$ cat config.mk
export PLATFORM = ihp-sg13g2
export DESIGN_NAME = cordic_iter_core
export DESIGN_NICKNAME = d
export VERILOG_FILES = /design/src/rtl/cordic_pkg.sv /design/src/rtl/cordic_micro_rot.sv /design/src/rtl/cordic_iter_core.sv
export SDC_FILE = /design/constraint.sdc
export NUM_CORES = 1
export LEC_CHECK = 0
export ABC_CLOCK_PERIOD_IN_PS = 3900
export BUFFER_PORTS_ARGS = -buffer_cell sg13g2_buf_2
export CORE_MARGIN = 17
export CORE_UTILIZATION = 50
export DETAILED_ROUTE_END_ITERATION = 8
export PLACE_DENSITY = 0.68
export SLEW_MARGIN = 10
export SYNTH_ARGS = -nofsm -noshare
export SYNTH_HDL_FRONTEND = slang
export SYNTH_HIERARCHICAL = 1
export SYNTH_SLANG_ARGS = --single-unit
$ cat constraint.sdc
create_clock -name CLK -period 3.9 [get_ports CLK]
set_clock_uncertainty 0.15 [all_clocks]
set_input_delay 0.39 -clock CLK [delete_from_list [all_inputs] [get_ports CLK]]
set_output_delay 0.39 -clock CLK [all_outputs]
set_load 0.02 [all_outputs]
$ cat src/rtl/cordic_pkg.sv
// Shared constants for the iterative CORDIC core: FSM encodings,
// arctangent table and the shift-add terms of the gain constant K.
package cordic_pkg;

    typedef logic [1:0] state_t;

    localparam state_t S_IDLE = 2'd0;
    localparam state_t S_RUN  = 2'd1;
    localparam state_t S_COMP = 2'd2;
    localparam state_t S_DONE = 2'd3;

    // Table resolution; other FRAC values are rescaled from it.
    localparam int ATAN_FRAC = 10;

    // K = 0.607253 ~ 2^-1 + 2^-3 - 2^-6 - 2^-9 - 2^-12 + 2^-14
    localparam int K_SH_A = 1;
    localparam int K_SH_B = 3;
    localparam int K_SH_C = 6;
    localparam int K_SH_D = 9;
    localparam int K_SH_E = 12;
    localparam int K_SH_F = 14;

    function automatic int atan_fx(input int i, input int frac);
        int v;
        case (i)
            0:       v = 804;
            1:       v = 475;
            2:       v = 251;
            3:       v = 127;
            4:       v = 64;
            5:       v = 32;
            6:       v = 16;
            7:       v = 8;
            8:       v = 4;
            9:       v = 2;
            10:      v = 1;
            default: v = 0;
        endcase
        if (frac >= ATAN_FRAC)
            atan_fx = v <<< (frac - ATAN_FRAC);
        else
            atan_fx = v >>> (ATAN_FRAC - frac);
    endfunction

endpackage

$ cat src/rtl/cordic_micro_rot.sv
// One CORDIC micro-rotation, purely combinational.
// d = 1 rotates by +atan(2^-i), d = 0 by -atan(2^-i).
module cordic_micro_rot
    import cordic_pkg::*;
#(
    parameter int W    = 15,
    parameter int IW   = 4,
    parameter int FRAC = 10
) (
    input  logic signed [W-1:0]  x,
    input  logic signed [W-1:0]  y,
    input  logic signed [W-1:0]  z,
    input  logic        [IW-1:0] i,
    input  logic                 d,
    output logic signed [W-1:0]  x_nxt,
    output logic signed [W-1:0]  y_nxt,
    output logic signed [W-1:0]  z_nxt
);

    logic signed [W-1:0] xs;
    logic signed [W-1:0] ys;
    logic signed [W-1:0] at;

    always_comb begin
        xs = x >>> i;
        ys = y >>> i;
        at = W'(atan_fx(int'(i), FRAC));
        if (d) begin
            x_nxt = x - ys;
            y_nxt = y + xs;
            z_nxt = z - at;
        end else begin
            x_nxt = x + ys;
            y_nxt = y - xs;
            z_nxt = z + at;
        end
    end

endmodule

$ cat src/rtl/cordic_iter_core.sv
// Iterative CORDIC core, rotation or vectoring, valid/ready on both sides.
// Define CORDIC_GAIN_COMP_EN to add a COMP cycle scaling x/y by K.
module cordic_iter_core
    import cordic_pkg::*;
#(
    parameter int WIDTH = 13,
    parameter int FRAC  = 10,
    parameter int ITER  = 12
) (
    input  logic             CLK,
    input  logic             RST_n,
    input  logic             in_valid,
    output logic             in_ready,
    input  logic             mode,
    input  logic [WIDTH-1:0] x_in,
    input  logic [WIDTH-1:0] y_in,
    input  logic [WIDTH-1:0] z_in,
    output logic             out_valid,
    input  logic             out_ready,
    output logic [WIDTH-1:0] x_out,
    output logic [WIDTH-1:0] y_out,
    output logic [WIDTH-1:0] z_out,
    output logic             busy
);

    localparam int W  = WIDTH + 2;
    localparam int IW = (ITER > 2) ? $clog2(ITER) : 1;

    localparam logic signed [W-1:0] SMAX = W'((1 << (WIDTH - 1)) - 1);
    localparam logic signed [W-1:0] SMIN = W'(-(1 << (WIDTH - 1)));

    state_t              state;
    logic                mode_r;
    logic [IW-1:0]       cnt;
    logic signed [W-1:0] x_r;
    logic signed [W-1:0] y_r;
    logic signed [W-1:0] z_r;
    logic signed [W-1:0] x_nxt;
    logic signed [W-1:0] y_nxt;
    logic signed [W-1:0] z_nxt;
    logic                d;

    function automatic logic [WIDTH-1:0] sat(input logic signed [W-1:0] v);
        if (v > SMAX)
            sat = SMAX[WIDTH-1:0];
        else if (v < SMIN)
            sat = SMIN[WIDTH-1:0];
        else
            sat = v[WIDTH-1:0];
    endfunction

`ifdef CORDIC_GAIN_COMP_EN
    function automatic logic signed [W-1:0] kmul(input logic signed [W-1:0] v);
        kmul = (v >>> K_SH_A) + (v >>> K_SH_B) - (v >>> K_SH_C)
             - (v >>> K_SH_D) - (v >>> K_SH_E) + (v >>> K_SH_F);
    endfunction
`endif

    assign in_ready = (state == S_IDLE);
    assign busy     = (state != S_IDLE);
    assign d        = mode_r ? y_r[W-1] : ~z_r[W-1];

    cordic_micro_rot #(
        .W    (W),
        .IW   (IW),
        .FRAC (FRAC)
    ) u_rot (
        .x     (x_r),
        .y     (y_r),
        .z     (z_r),
        .i     (cnt),
        .d     (d),
        .x_nxt (x_nxt),
        .y_nxt (y_nxt),
        .z_nxt (z_nxt)
    );

    always_ff @(posedge CLK or negedge RST_n) begin
        if (!RST_n) begin
            state     <= S_IDLE;
            mode_r    <= 1'b0;
            cnt       <= '0;
            x_r       <= '0;
            y_r       <= '0;
            z_r       <= '0;
            x_out     <= '0;
            y_out     <= '0;
            z_out     <= '0;
            out_valid <= 1'b0;
        end else begin
            unique case (state)
                S_IDLE: begin
                    if (in_valid) begin
                        x_r    <= W'($signed(x_in));
                        y_r    <= W'($signed(y_in));
                        z_r    <= W'($signed(z_in));
                        mode_r <= mode;
                        cnt    <= '0;
                        state  <= S_RUN;
                    end
                end
                S_RUN: begin
                    x_r <= x_nxt;
                    y_r <= y_nxt;
                    z_r <= z_nxt;
                    if (cnt == IW'(ITER - 1)) begin
`ifdef CORDIC_GAIN_COMP_EN
                        state <= S_COMP;
`else
                        state <= S_DONE;
`endif
                    end else begin
                        cnt <= cnt + 1'b1;
                    end
                end
`ifdef CORDIC_GAIN_COMP_EN
                S_COMP: begin
                    x_r   <= kmul(x_r);
                    y_r   <= kmul(y_r);
                    state <= S_DONE;
                end
`endif
                S_DONE: begin
                    // First DONE cycle registers the clamped result.
                    if (!out_valid) begin
                        x_out     <= sat(x_r);
                        y_out     <= sat(y_r);
                        z_out     <= sat(z_r);
                        out_valid <= 1'b1;
                    end else if (out_ready) begin
                        out_valid <= 1'b0;
                        state     <= S_IDLE;
                    end
                end
                default: state <= S_IDLE;
            endcase
        end
    end

endmodule

==> results of run 1 <==
-- worst reg2reg max path: cells and delay by family (launching register included) --
kind	cells	stage delay, ps
mux	2	460
simple gates	8	1100
compound gates	6	980
buf+inv	1	230
xor+xnor	2	330
flops	1	260
-- area by class of cell --
| type | count | area, µm² |
|---|---|---|
| fill | 2039 | 15710 |
| multi-input combinational | 1051 | 11390 |
| sequential | 92 | 4507 |
| timing repair buffer | 259 | 2052 |
| clock buffer | 17 | 749.3 |
| inverter | 44 | 244.9 |
| clock inverter | 4 | 21.77 |
-- repair_timing --
item,CTS,global route
resized for setup,0,1
setup buffers,0,4
setup endpoints to repair,0,2
-- per-layer routing --
metal | share of wire, % | vias to the layer above | GRT usage, %
Metal5 | 0.034 | - | 0.01426
Metal4 | 3.6 | 2 | 0.2317
Metal3 | 43 | 249 | 15.56
Metal2 | 53 | 4482 | 25.79
Metal1 | - | 5008 | -
-- through the flow --
step | std cells | utilization [%] | hold slack [ps] | area [µm²]
2_1_floorplan | 1328 | - | 160.4 | 17610
3_3_place_gp | 1442 | 52.35 | 123.7 | 18150
3_5_place_dp | 1442 | 52.35 | 127.0 | 18150
4_1_cts | 1463 | 54.57 | 107.3 | 18920
5_1_grt | 1467 | 54.69 | 92.18 | 18960
6_report | 1467 | 54.69 | 133.1 | 18960
-- placed cells by master (no fill, tap or decap), types with 16 or more instances in the layout --
master / count
o21ai_1: 119
mux4_1: 18
buf_16: 16
mux2_1: 42
buf_1: 167
nand3_1: 30
xor2_1: 21
a221oi_1: 54
nand2_1: 112
inv_1: 45
or2_1: 19
nor2b_1: 16
nor2_1: 120
nor3_1: 35
nand4_1: 21
a21o_1: 57
xnor2_1: 80
dfrbpq_1: 92
and2_1: 59
a21oi_1: 147
nand2b_1: 33
buf_2: 91
-- final timing paths --
| kind | from | end | slack [ps] |
|---|---|---|---|
| min | z_out[12] | z_out[12] | 130 |
| max in group asynchronous | RST_n | y_r[7] | 2390 |
| max | cnt[1] | x_r[14] | 280 |
| min in group asynchronous | RST_n | out_valid | 170 |
| max reg2reg | cnt[1] | x_r[14] | 280 |
| min reg2reg | z_out[12] | z_out[12] | 130 |
-- logic make-up after synthesis --
family | Yosys count | share of synthesized area [%]
simple gates | 495 | 24.61
compound gates | 395 | 23.50
buf+inv | 185 | 9.747
xor+xnor | 101 | 8.325
flops | 92 | 25.59
mux | 60 | 8.222
-- synthesized netlist by cell type (all sizes together) (30+ instances only) --
cell,number
a21oi,151
buf,141
nor2,122
o21ai,119
nand2,113
dfrbpq,92
xnor2,80
a21o,59
and2,59
a221oi,54
inv,44
mux2,42
nor3,39
nand2b,34
nand3,30
-- state kept, by name (all words and copies together) (netlist names) --
name / flops
x_out: 13
cnt: 4
state: 2
y_out: 13
mode_r: 1
out_valid: 1
y_r: 15
x_r: 15
z_r: 15
z_out: 13
==> results.rst, run 1 <==
.. list-table::
   :header-rows: 1

   * - Metric
     - Value
   * - Bufs on Longest Clock Path
     - 2
   * - Worst EP required
     - approximately 3900 ps
   * - Post-Syn Area
     - roughly 18000 µm²
   * - Wire length of the first global-routing pass
     - 59920 µm
   * - Number of buffers created by CTS
     - 17
   * - Top achievable clock speed
     - 0.2761 GHz
   * - Via count of the first global-routing pass
     - 9276
   * - Number of logic stages on the critical path including buffering
     - 19
   * - Top delay family on crit path
     - simple AND/OR/NAND/NOR gates
   * - Buffers on Ports
     - 85
   * - Violations in the final reports
     - fanout limit
   * - Maximum single-stage delay on the critical path
     - slightly below 300 ps
   * - Total global-route track usage
     - between 10% and 20%
   * - Core Rows
     - a little under 50
   * - Accumulated negative setup slack
     - 0 ps
   * - Number of library cell types mapped by synthesis
     - 40
   * - Avg WL per Cell
     - approximately 26 µm
   * - Worst slew slack as a fraction of its limit
     - between 80% and 90%
   * - Cell type with the largest total area after synthesis
     - dfrbpq_1
   * - Starting utilization of the core area
     - between 50% and 60%
   * - WL final
     - about 38000 µm
   * - Net count after synthesis
     - around 1400
   * - Final layout net count
     - approximately 1500
   * - Crit Path Max Fanout
     - 8
   * - Number of vias after detailed routing
     - approximately 9700
   * - I/O Pins
     - 86
   * - PnR worst setup slack
     - 277.6 ps
   * - Ant diodes
     - 0
   * - Slew Limit Fails
     - 0
   * - Cell at the slowest stage of the critical path
     - a221oi_1
   * - Startpoint Class
     - flop
   * - Width of the chip
     - between 200 and 250 µm
   * - Detail-routed via count per cell
     - approximately 6.6
   * - Metal2 wire length
     - 20190 µm
   * - Max-fanout violation count
     - 1
   * - Metal4 wirelength from detailed routing
     - roughly 1400 µm
   * - Die Y
     - 221.7 µm
   * - Predominant post-synthesis flop cell
     - dfrbpq_1
   * - Critical path class
     - flop to flop
   * - Number of buffers and inverters on the critical path
     - 1
   * - Arr. time, crit path
     - 3660 ps
   * - Final hold viol count
     - 0
   * - Synthesis-to-finish area growth
     - 7.676%
   * - Type of the tightest min-delay check
     - flop to flop
   * - Worst Hold Depth
     - 2
   * - Clock tree from TritonCTS
     - built
   * - Minimum clock period after layout
     - between 3000 and 4000 ps
   * - Final setup vio count
     - 0
   * - Sequential cell area fraction in the yosys report
     - between 20% and 30%
   * - Number of well taps
     - 0
   * - Core outline area
     - around 35000 µm²
   * - Cell depth of the worst flop-to-flop path
     - 19
   * - Number of buffers inserted for hold repair after clock tree synthesis
     - 0
   * - Die area
     - roughly 49000 µm²
   * - Worst path cell trace
     - buf_1, mux2_1, mux4_1, or2_1, a221oi_1, and4_1, nor2_1, xor2_1, nor2_1, nor3_1, nand4_1, a221oi_1, a221oi_1, nor4_2, o21ai_1, a21oi_1, xnor2_1, nor2_1, a21oi_1
   * - Number of storage elements in the synthesis netlist
     - 92
   * - Clock transition time at the flip-flop clock pins of the worst setup and hold paths
     - around 30 ps
   * - Share of layout cells above drive strength 1
     - between 8 and 9%
   * - Number of violations of the max-capacitance limit
     - 0
   * - Post-placement setup slack
     - around 230 ps
   * - Fraction of synthesized cell area taken by the top area cell type
     - 25.59%
   * - Metal3 Routed Length
     - 16250 µm
   * - Skew-Pair Late Insertion Delay
     - roughly 310 ps
   * - Pin count of the biggest net entering global routing
     - 17
   * - Clk sinks
     - just over 90
   * - Period utilisation layout
     - 92.88%
   * - Total number of H-tree levels
     - 4
   * - Antenna violations before repair
     - 0
   * - Number of DRC violations after detailed routing
     - 0
   * - Avg Synthesized Cell Area
     - roughly 13 µm²
   * - Final weighted congestion of routability-driven global placement
     - approximately 0.48
   * - Total overflow reported by the global router
     - 0
   * - RSZ-0062 raised after global routing
     - no
   * - Buffer type at the clock tree root
     - buf_8
   * - Endpoint kind of the worst setup timing path
     - flop
   * - Initial detailed-routing violation count
     - around 640
   * - Number of antenna-violating nets in the routed design
     - 0
   * - Transition time at the pin with the least slew margin
     - between 400 and 500 ps
   * - HPWL after detailed placement
     - approximately 30000 µm
   * - Number of warnings reported in the yosys synthesis log
     - 4
   * - Number of cells produced by synthesis
     - around 1300
   * - Result of the run
     - finished with violations
   * - Router iterations before antenna repair
     - 6
   * - Largest cells by area after synthesis
     - dfrbpq_1, a21oi_1, xnor2_1
Power of run 1 is not shown: default switching activity piles up to over one toggle a cycle in this logic, so the estimate is an artifact.
==> inputs of run 2 (changes only) <==
--- a/config.mk
+++ b/config.mk
@@ -11,6 +11,7 @@
 export CORE_UTILIZATION = 50
 export DETAILED_ROUTE_END_ITERATION = 8
 export PLACE_DENSITY = 0.68
+export RECOVER_POWER = 100
 export SLEW_MARGIN = 10
 export SYNTH_ARGS = -nofsm -noshare
 export SYNTH_HDL_FRONTEND = slang
==> results.rst, run 2 (synthesis results as in run 1) <==
.. list-table::
   :header-rows: 1

   * - Metric
     - Value
   * - Worst Hold Depth
     - 2 (unchanged)
   * - Count of fill cells added during filler insertion
     - 2062 (+1.1%)
   * - Cell depth of the worst flop-to-flop path
     - 19 (unchanged)
   * - Bufs on Longest Clock Path
     - 2 (unchanged)
   * - Final setup vio count
     - 0 (unchanged)
   * - Endpoint kind of the worst setup timing path
     - flop
   * - Slew Limit Fails
     - 0 (unchanged)
   * - Final layout net count
     - 1509 (unchanged)
   * - Initial detailed-routing violation count
     - 651 (+1.1%)
   * - I/O Pins
     - 86 (unchanged)
   * - Number of antenna-violating nets in the routed design
     - 0 (unchanged)
   * - Cell at the slowest stage of the critical path
     - nor2_1
   * - Max-fanout violation count
     - 1 (unchanged)
   * - Accumulated negative setup slack
     - 0 ps (unchanged)
   * - Area occupied by multi-input gates
     - 11370 µm² (-0.13%)
   * - Minimum clock period after layout
     - 3598 ps (-24.87 ps)
   * - Core Rows
     - 49 (unchanged)
   * - Metal2 wire length
     - 19950 µm (-1.2%)
   * - Min-Delay Endpoint
     - z_out[12]
   * - Total overflow reported by the global router
     - 0 (unchanged)
   * - Start point of the worst hold path
     - z_out[12]
   * - Metal3 Routed Length
     - 16190 µm (-0.34%)
   * - Starting utilization of the core area
     - 50.79% (unchanged)
   * - Clock tree from TritonCTS
     - built
   * - Number of buffers and inverters on the critical path
     - 1 (unchanged)
   * - Metal4 wirelength from detailed routing
     - 1532 µm (+13%)
   * - Detail-routed via count per cell
     - 6.656 (+0.24%)
   * - Router iterations before antenna repair
     - 5 (-1)
   * - RSZ-0062 raised after global routing
     - no
   * - Worst path cell trace
     - buf_1, nor2_1, mux2_1, nand3_1, a221oi_1, and4_1, nor2_1, xor2_1, nor2_1, nor3_1, nand4_1, a221oi_1, a221oi_1, nor4_2, o21ai_1, a21oi_1, xnor2_1, nor2_1, a21oi_1
   * - Transition time at the pin with the least slew margin
     - 399.1 ps (-4.145 ps)
   * - Total number of H-tree levels
     - 4 (unchanged)
   * - Ant diodes
     - 0 (unchanged)
   * - Final weighted congestion of routability-driven global placement
     - 0.4780 (unchanged)
   * - Critical path class
     - flop to flop
   * - Buffer type at the clock tree root
     - buf_8
   * - Number of DRC violations after detailed routing
     - 0 (unchanged)
   * - Number of well taps
     - 0 (unchanged)
   * - Synthesis-to-finish area growth
     - 7.119%
   * - Wire length of the first global-routing pass
     - 59920 µm (unchanged)
   * - Total global-route track usage
     - 10.13% (unchanged)
   * - Uppermost layer routed
     - Metal5
   * - Final hold viol count
     - 0 (unchanged)
   * - Most common cell after layout, fill and taps aside
     - buf_1
   * - Startpoint Class
     - flop
   * - Result of the run
     - finished with violations
   * - Buffers on Ports
     - 85 (unchanged)
   * - HPWL after detailed placement
     - 30350 µm (unchanged)
   * - Most prevalent standard cell on the critical path
     - nor2_1
   * - Maximum single-stage delay on the critical path
     - 310 ps (+20 ps)
   * - Width of the chip
     - 221.7 µm (unchanged)
   * - Clk sinks
     - 92 (unchanged)
   * - Die Y
     - 221.7 µm (unchanged)
   * - Arr. time, crit path
     - 3640 ps (-20 ps)
   * - Core outline area
     - 34670 µm² (unchanged)
   * - Skew-Pair Late Insertion Delay
     - 310 ps (about the same)
   * - Largest registers in the final layout
     - x_r: 15 flops, y_r: 15 flops, z_r: 15 flops
   * - Antenna violations before repair
     - 0 (unchanged)
   * - Top delay family on crit path
     - simple AND/OR/NAND/NOR gates
   * - Avg WL per Cell
     - 25.70 µm (-0.29%)
   * - Via count of the first global-routing pass
     - 9276 (unchanged)
   * - Violations in the final reports
     - fanout limit
   * - Launch instance of the worst register-to-register path
     - cnt[1]
   * - Die area
     - 49140 µm² (unchanged)
   * - Pin count of the biggest net entering global routing
     - 17 (unchanged)
   * - Crit Path Max Fanout
     - 8 (unchanged)
   * - Top achievable clock speed
     - 0.2780 GHz (+0.69%)
   * - Worst EP required
     - 3940 ps (about the same)
   * - Top library cells by usage in the layout, fill and taps aside
     - buf_1, a21oi_1, nor2_1
   * - WL final
     - 37700 µm (-0.29%)
   * - Period utilisation layout
     - 92.24% (-0.64 points)
   * - Number of buffers created by CTS
     - 17 (unchanged)
   * - Type of the tightest min-delay check
     - flop to flop
   * - Number of violations of the max-capacitance limit
     - 0 (unchanged)
   * - R2R Path End
     - x_r[14]
   * - Number of vias after detailed routing
     - 9764 (+0.24%)
   * - Area taken by flip-flops and latches
     - 4507 µm² (unchanged)
   * - Worst R2R Setup Slack
     - 300 ps (+20 ps)
   * - Worst slew slack as a fraction of its limit
     - 84.08% (+0.17 points)
   * - Share of layout cells above drive strength 1
     - 5.521% (-3.3 points)
   * - Clock transition time at the flip-flop clock pins of the worst setup and hold paths
     - 30 ps (about the same)
## run 2: metrics by stage
stage                     utilization [%]  hold slack [ps]  setup slack [ps]  area [µm²]  std cells
after floorplan                         -            160.4             830.1       17610       1328
after global placement              52.35            123.7             358.5       18150       1442
after detailed placement            52.35            127.0             233.8       18150       1442
after CTS                           54.57            107.3             205.9       18920       1463
after global routing                54.41            92.18             21.05       18860       1467
final                               54.41            130.1             302.5       18860       1467
## run 2: metal layers
layer	vias to the layer above	GRT usage [%]
Metal5	-	0.01426
Metal4	7	0.2317
Metal3	278	15.56
Metal2	4478	25.79
Metal1	5001	-
## run 2: cell type report
cell class / instances / share of cell area [%]
inverter: 44 / 1.279
sequential: 92 / 23.89
timing repair buffer: 259 / 10.45
clock inverter: 4 / 0.1154
multi-input combinational: 1051 / 60.29
clock buffer: 17 / 3.972
## run 2: what timing repair did
| item | CTS | global route |
|---|---|---|
| hold buffers | 0 | 0 |
| endpoints found under the hold margin | 0 | 0 |
| resized for setup | 0 | 1 |
| setup buffers | 0 | 4 |
| endpoints found under the setup margin | 0 | 2 |
## run 2: worst reg2reg max path, stage delays in order, from the launching register on
cell	delay (ps)
dfrbpq_1	240
buf_1	160
nor2_1	310
mux2_1	220
nand3_1	120
a221oi_1	290
and4_1	240
nor2_1	50
xor2_1	230
nor2_1	100
nor3_1	160
nand4_1	160
a221oi_1	260
a221oi_1	180
nor4_2	210
o21ai_1	90
a21oi_1	100
xnor2_1	100
nor2_1	50
a21oi_1	60
## run 2: worst max-delay path by stage
stage,startpoint,endpoint,slack (ps),depth (start not counted)
floorplan,cnt[0],y_r[14],830,21
global placement,cnt[1],y_r[14],360,19
detailed placement,cnt[1],y_r[14],230,19
CTS,cnt[1],y_r[14],210,19
global route,cnt[1],x_r[14],20,19
finish,cnt[1],x_r[14],300,19
Power of run 2 is left out for the same reason.
==> inputs of run 3 (changes only) <==
--- a/config.mk
+++ b/config.mk
@@ -5,13 +5,14 @@
 export SDC_FILE = /design/constraint.sdc
 export NUM_CORES = 1
 export LEC_CHECK = 0
+export ABC_AREA = 1
 export ABC_CLOCK_PERIOD_IN_PS = 3900
 export BUFFER_PORTS_ARGS = -buffer_cell sg13g2_buf_2
 export CORE_MARGIN = 17
 export CORE_UTILIZATION = 50
 export DETAILED_ROUTE_END_ITERATION = 8
-export PLACE_DENSITY = 0.68
-export RECOVER_POWER = 100
+export PLACE_DENSITY = 0.7
+export SKIP_CTS_REPAIR_TIMING = 1
 export SLEW_MARGIN = 10
 export SYNTH_ARGS = -nofsm -noshare
 export SYNTH_HDL_FRONTEND = slang
==> results.rst, run 3 <==
.. list-table::
   :header-rows: 1

   * - Metric
     - Value
   * - Die Y
     - 201.4 µm (-9.2%)
   * - Transition time at the pin with the least slew margin
     - 367.0 ps (-32.05 ps)
   * - Pin count of the biggest net entering global routing
     - 17 (unchanged)
   * - Number of cells produced by synthesis
     - 1156 (-13%)
   * - Most common cell after layout, fill and taps aside
     - nand2_1
   * - Endpoint kind of the worst setup timing path
     - flop
   * - Launch instance of the worst register-to-register path
     - cnt[1]
   * - WL final
     - 30300 µm (-20%)
   * - Sequential cell area fraction in the yosys report
     - 32.18% (+6.6 points)
   * - Maximum single-stage delay on the critical path
     - 220 ps (-90 ps)
   * - Area taken by flip-flops and latches
     - 4507 µm² (unchanged)
   * - Number of storage elements in the synthesis netlist
     - 92 (unchanged)
   * - Number of violations of the max-capacitance limit
     - 0 (unchanged)
   * - Metal2 Track Usage GR
     - 25.30% (-0.49 points)
   * - Top library cells by usage in the layout, fill and taps aside
     - nand2_1, inv_1, o21ai_1
   * - Most prevalent standard cell on the critical path
     - nand2_1
   * - Antenna violations before repair
     - 0 (unchanged)
   * - Start point of the critical path
     - cnt[1]
   * - Top achievable clock speed
     - 0.3052 GHz (+9.8%)
   * - Detail-routed via count per cell
     - 5.958 (-10%)
   * - Total overflow reported by the global router
     - 0 (unchanged)
   * - Cell depth of the worst flop-to-flop path
     - 30 (+11)
   * - Router iterations before antenna repair
     - 5 (unchanged)
   * - Crit Path Max Fanout
     - 8 (unchanged)
   * - Start point of the worst hold path
     - mode
   * - Largest cells by area after synthesis
     - dfrbpq_1, nand2_1, o21ai_1
   * - Violations in the final reports
     - fanout limit
   * - Number of buffers created by CTS
     - 17 (unchanged)
   * - Worst Hold Depth
     - 2 (unchanged)
   * - Via count of the first global-routing pass
     - 7656 (-17%)
   * - Synthesis-to-finish area growth
     - 10.09%
   * - Top post-synthesis cells by count
     - nand2_1, o21ai_1, inv_1, dfrbpq_1, nand3_1
   * - I/O Pins
     - 86 (unchanged)
   * - RSZ-0062 raised after global routing
     - no
   * - Buffer type at the clock tree root
     - buf_8
   * - Number of warnings reported in the yosys synthesis log
     - 4 (unchanged)
   * - Final setup vio count
     - 0 (unchanged)
   * - Fraction of synthesized cell area taken by the top area cell type
     - 32.18% (+6.6 points)
   * - Cell at the slowest stage of the critical path
     - buf_1
   * - Number of library cell types mapped by synthesis
     - 36 (-10%)
   * - Most congested layer reported by global routing
     - Metal2
   * - Worst R2R Setup Slack
     - 620 ps (+320 ps)
   * - Critical path class
     - flop to flop
   * - Net count after synthesis
     - 1200 (-13%)
   * - Period utilisation layout
     - 84.02% (-8.2 points)
   * - Top-count cell post-synth
     - nand2_1
   * - Die area
     - 40550 µm² (-17%)
   * - Core outline area
     - 27150 µm² (-22%)
   * - Clock transition time at the flip-flop clock pins of the worst setup and hold paths
     - 30 ps (about the same)
   * - GR Metal4 Demand/Resource
     - 0.1103% (-0.12 points)
   * - Share of layout cells above drive strength 1
     - 12.18% (+6.7 points)
   * - Ant diodes
     - 0 (unchanged)
   * - Clock tree from TritonCTS
     - built
   * - Bufs on Longest Clock Path
     - 2 (unchanged)
   * - Avg Synthesized Cell Area
     - 12.12 µm² (-8.6%)
   * - Arr. time, crit path
     - 3290 ps (-350 ps)
   * - Accumulated negative setup slack
     - 0 ps (unchanged)
   * - Number of well taps
     - 0 (unchanged)
   * - R2R Path End
     - z_r[14]
   * - Type of the tightest min-delay check
     - primary input to flop
   * - Post-Syn Area
     - 14010 µm² (-20%)
   * - Width of the chip
     - 201.4 µm (-9.2%)
   * - Area occupied by multi-input gates
     - 7856 µm² (-31%)
   * - Final layout net count
     - 1339 (-11%)
   * - Final weighted congestion of routability-driven global placement
     - 0.5319 (+11%)
   * - Total number of H-tree levels
     - 4 (unchanged)
   * - Wire length of the first global-routing pass
     - 47610 µm (-21%)
   * - Core Rows
     - 43 (-12%)
   * - Number of DRC violations after detailed routing
     - 0 (unchanged)
   * - Starting utilization of the core area
     - 51.59% (+0.80 points)
   * - Total global-route track usage
     - 10.10% (-0.033 points)
   * - Clk sinks
     - 92 (unchanged)
   * - Initial detailed-routing violation count
     - 524 (-20%)
   * - Result of the run
     - finished with violations
   * - Min-Delay Endpoint
     - mode_r
   * - Avg WL per Cell
     - 23.36 µm (-9.1%)
   * - Startpoint Class
     - flop
   * - Metal3 layer usage reported by global route
     - 15.97% (+0.40 points)
   * - Predominant post-synthesis flop cell
     - dfrbpq_1
   * - Cell type with the largest total area after synthesis
     - dfrbpq_1
   * - Final hold viol count
     - 0 (unchanged)
   * - Skew-Pair Late Insertion Delay
     - 300 ps (about the same)
   * - Number of antenna-violating nets in the routed design
     - 0 (unchanged)
   * - HPWL after detailed placement
     - 24570 µm (-19%)
   * - Largest registers in the final layout
     - x_r: 15 flops, y_r: 15 flops, z_r: 15 flops
   * - Worst EP required
     - 3920 ps (-20 ps)
   * - Buffers on Ports
     - 85 (unchanged)
   * - Count of fill cells added during filler insertion
     - 1606 (-22%)
   * - Number of vias after detailed routing
     - 7727 (-21%)
   * - Slew Limit Fails
     - 0 (unchanged)
   * - Max-fanout violation count
     - 1 (unchanged)
   * - Worst slew slack as a fraction of its limit
     - 85.36% (+1.3 points)
   * - Minimum clock period after layout
     - 3277 ps (-320.6 ps)
[run 3: changes by cell type after synthesis, moves of 41 or more]
cell	before	now
nand2_1	112	268
inv_1	41	149
a21oi_1	147	61
nor2_1	120	51
nand3_1	30	90
a221oi_1	54	1
a21o_1	57	6
buf_1	69	18
and2_1	59	9
xnor2_1	80	38
mux2_1	42	1
[run 3: kinds of logic (layout without fill, tap and decap cells)]
family | after synthesis | in the layout | share of synthesized area, %
AOI/OAI and AO/OA | 269 | 269 | 18.34
xor gates and xnor gates | 73 | 73 | 7.566
buffers and inverters | 206 | 347 | 11.74
DFF | 92 | 92 | 32.18
muxes | 1 | 1 | 0.1296
and+or+nand+nor | 515 | 515 | 30.04
[run 3: through the flow]
stage,hold WS (ps),worst slack (ps),area [µm²],util (%),cells
floorplan,135.3,1276,14010,-,1156
global placement,131.9,754.2,14650,53.96,1276
detailed placement,137.9,667.3,14650,53.96,1276
CTS,107.5,620.7,15420,56.80,1297
global route,104.1,169.6,15420,56.80,1297
finish,137.9,623.1,15420,56.80,1297
[run 3: final cells by class]
class | count | share of cell area [%]
clock buffer | 17 | 4.859
inverter | 156 | 5.801
timing repair buffer | 170 | 9.025
multi-input combinational | 858 | 50.95
sequential | 92 | 29.23
clock inverter | 4 | 0.1412
[run 3: how the worst max path moves through the flow]
stage / to / cells after the start
finish: z_r[14] / 30
global route: z_r[14] / 30
CTS: z_r[14] / 30
detailed placement: z_r[14] / 30
global placement: z_r[14] / 30
floorplan: y_r[14] / 28
[run 3: routing by layer]
layer	vias up	part of all wire (%)	wire length, µm
Metal1	4086	-	-
Metal2	3421	52	15740
Metal3	214	44	13290
Metal4	6	4.1	1250
Metal5	-	0.050	15
[run 3: worst max-delay path: cells and delay by family, from the launching register on]
family	cells	cell delay, ps
AO/OA/AOI/OAI	3	330
XOR/XNOR	1	90
AND/OR/NAND/NOR	23	1810
buffers and inverters	3	560
flip-flops	1	210
Power of run 3 is left out for the same reason.
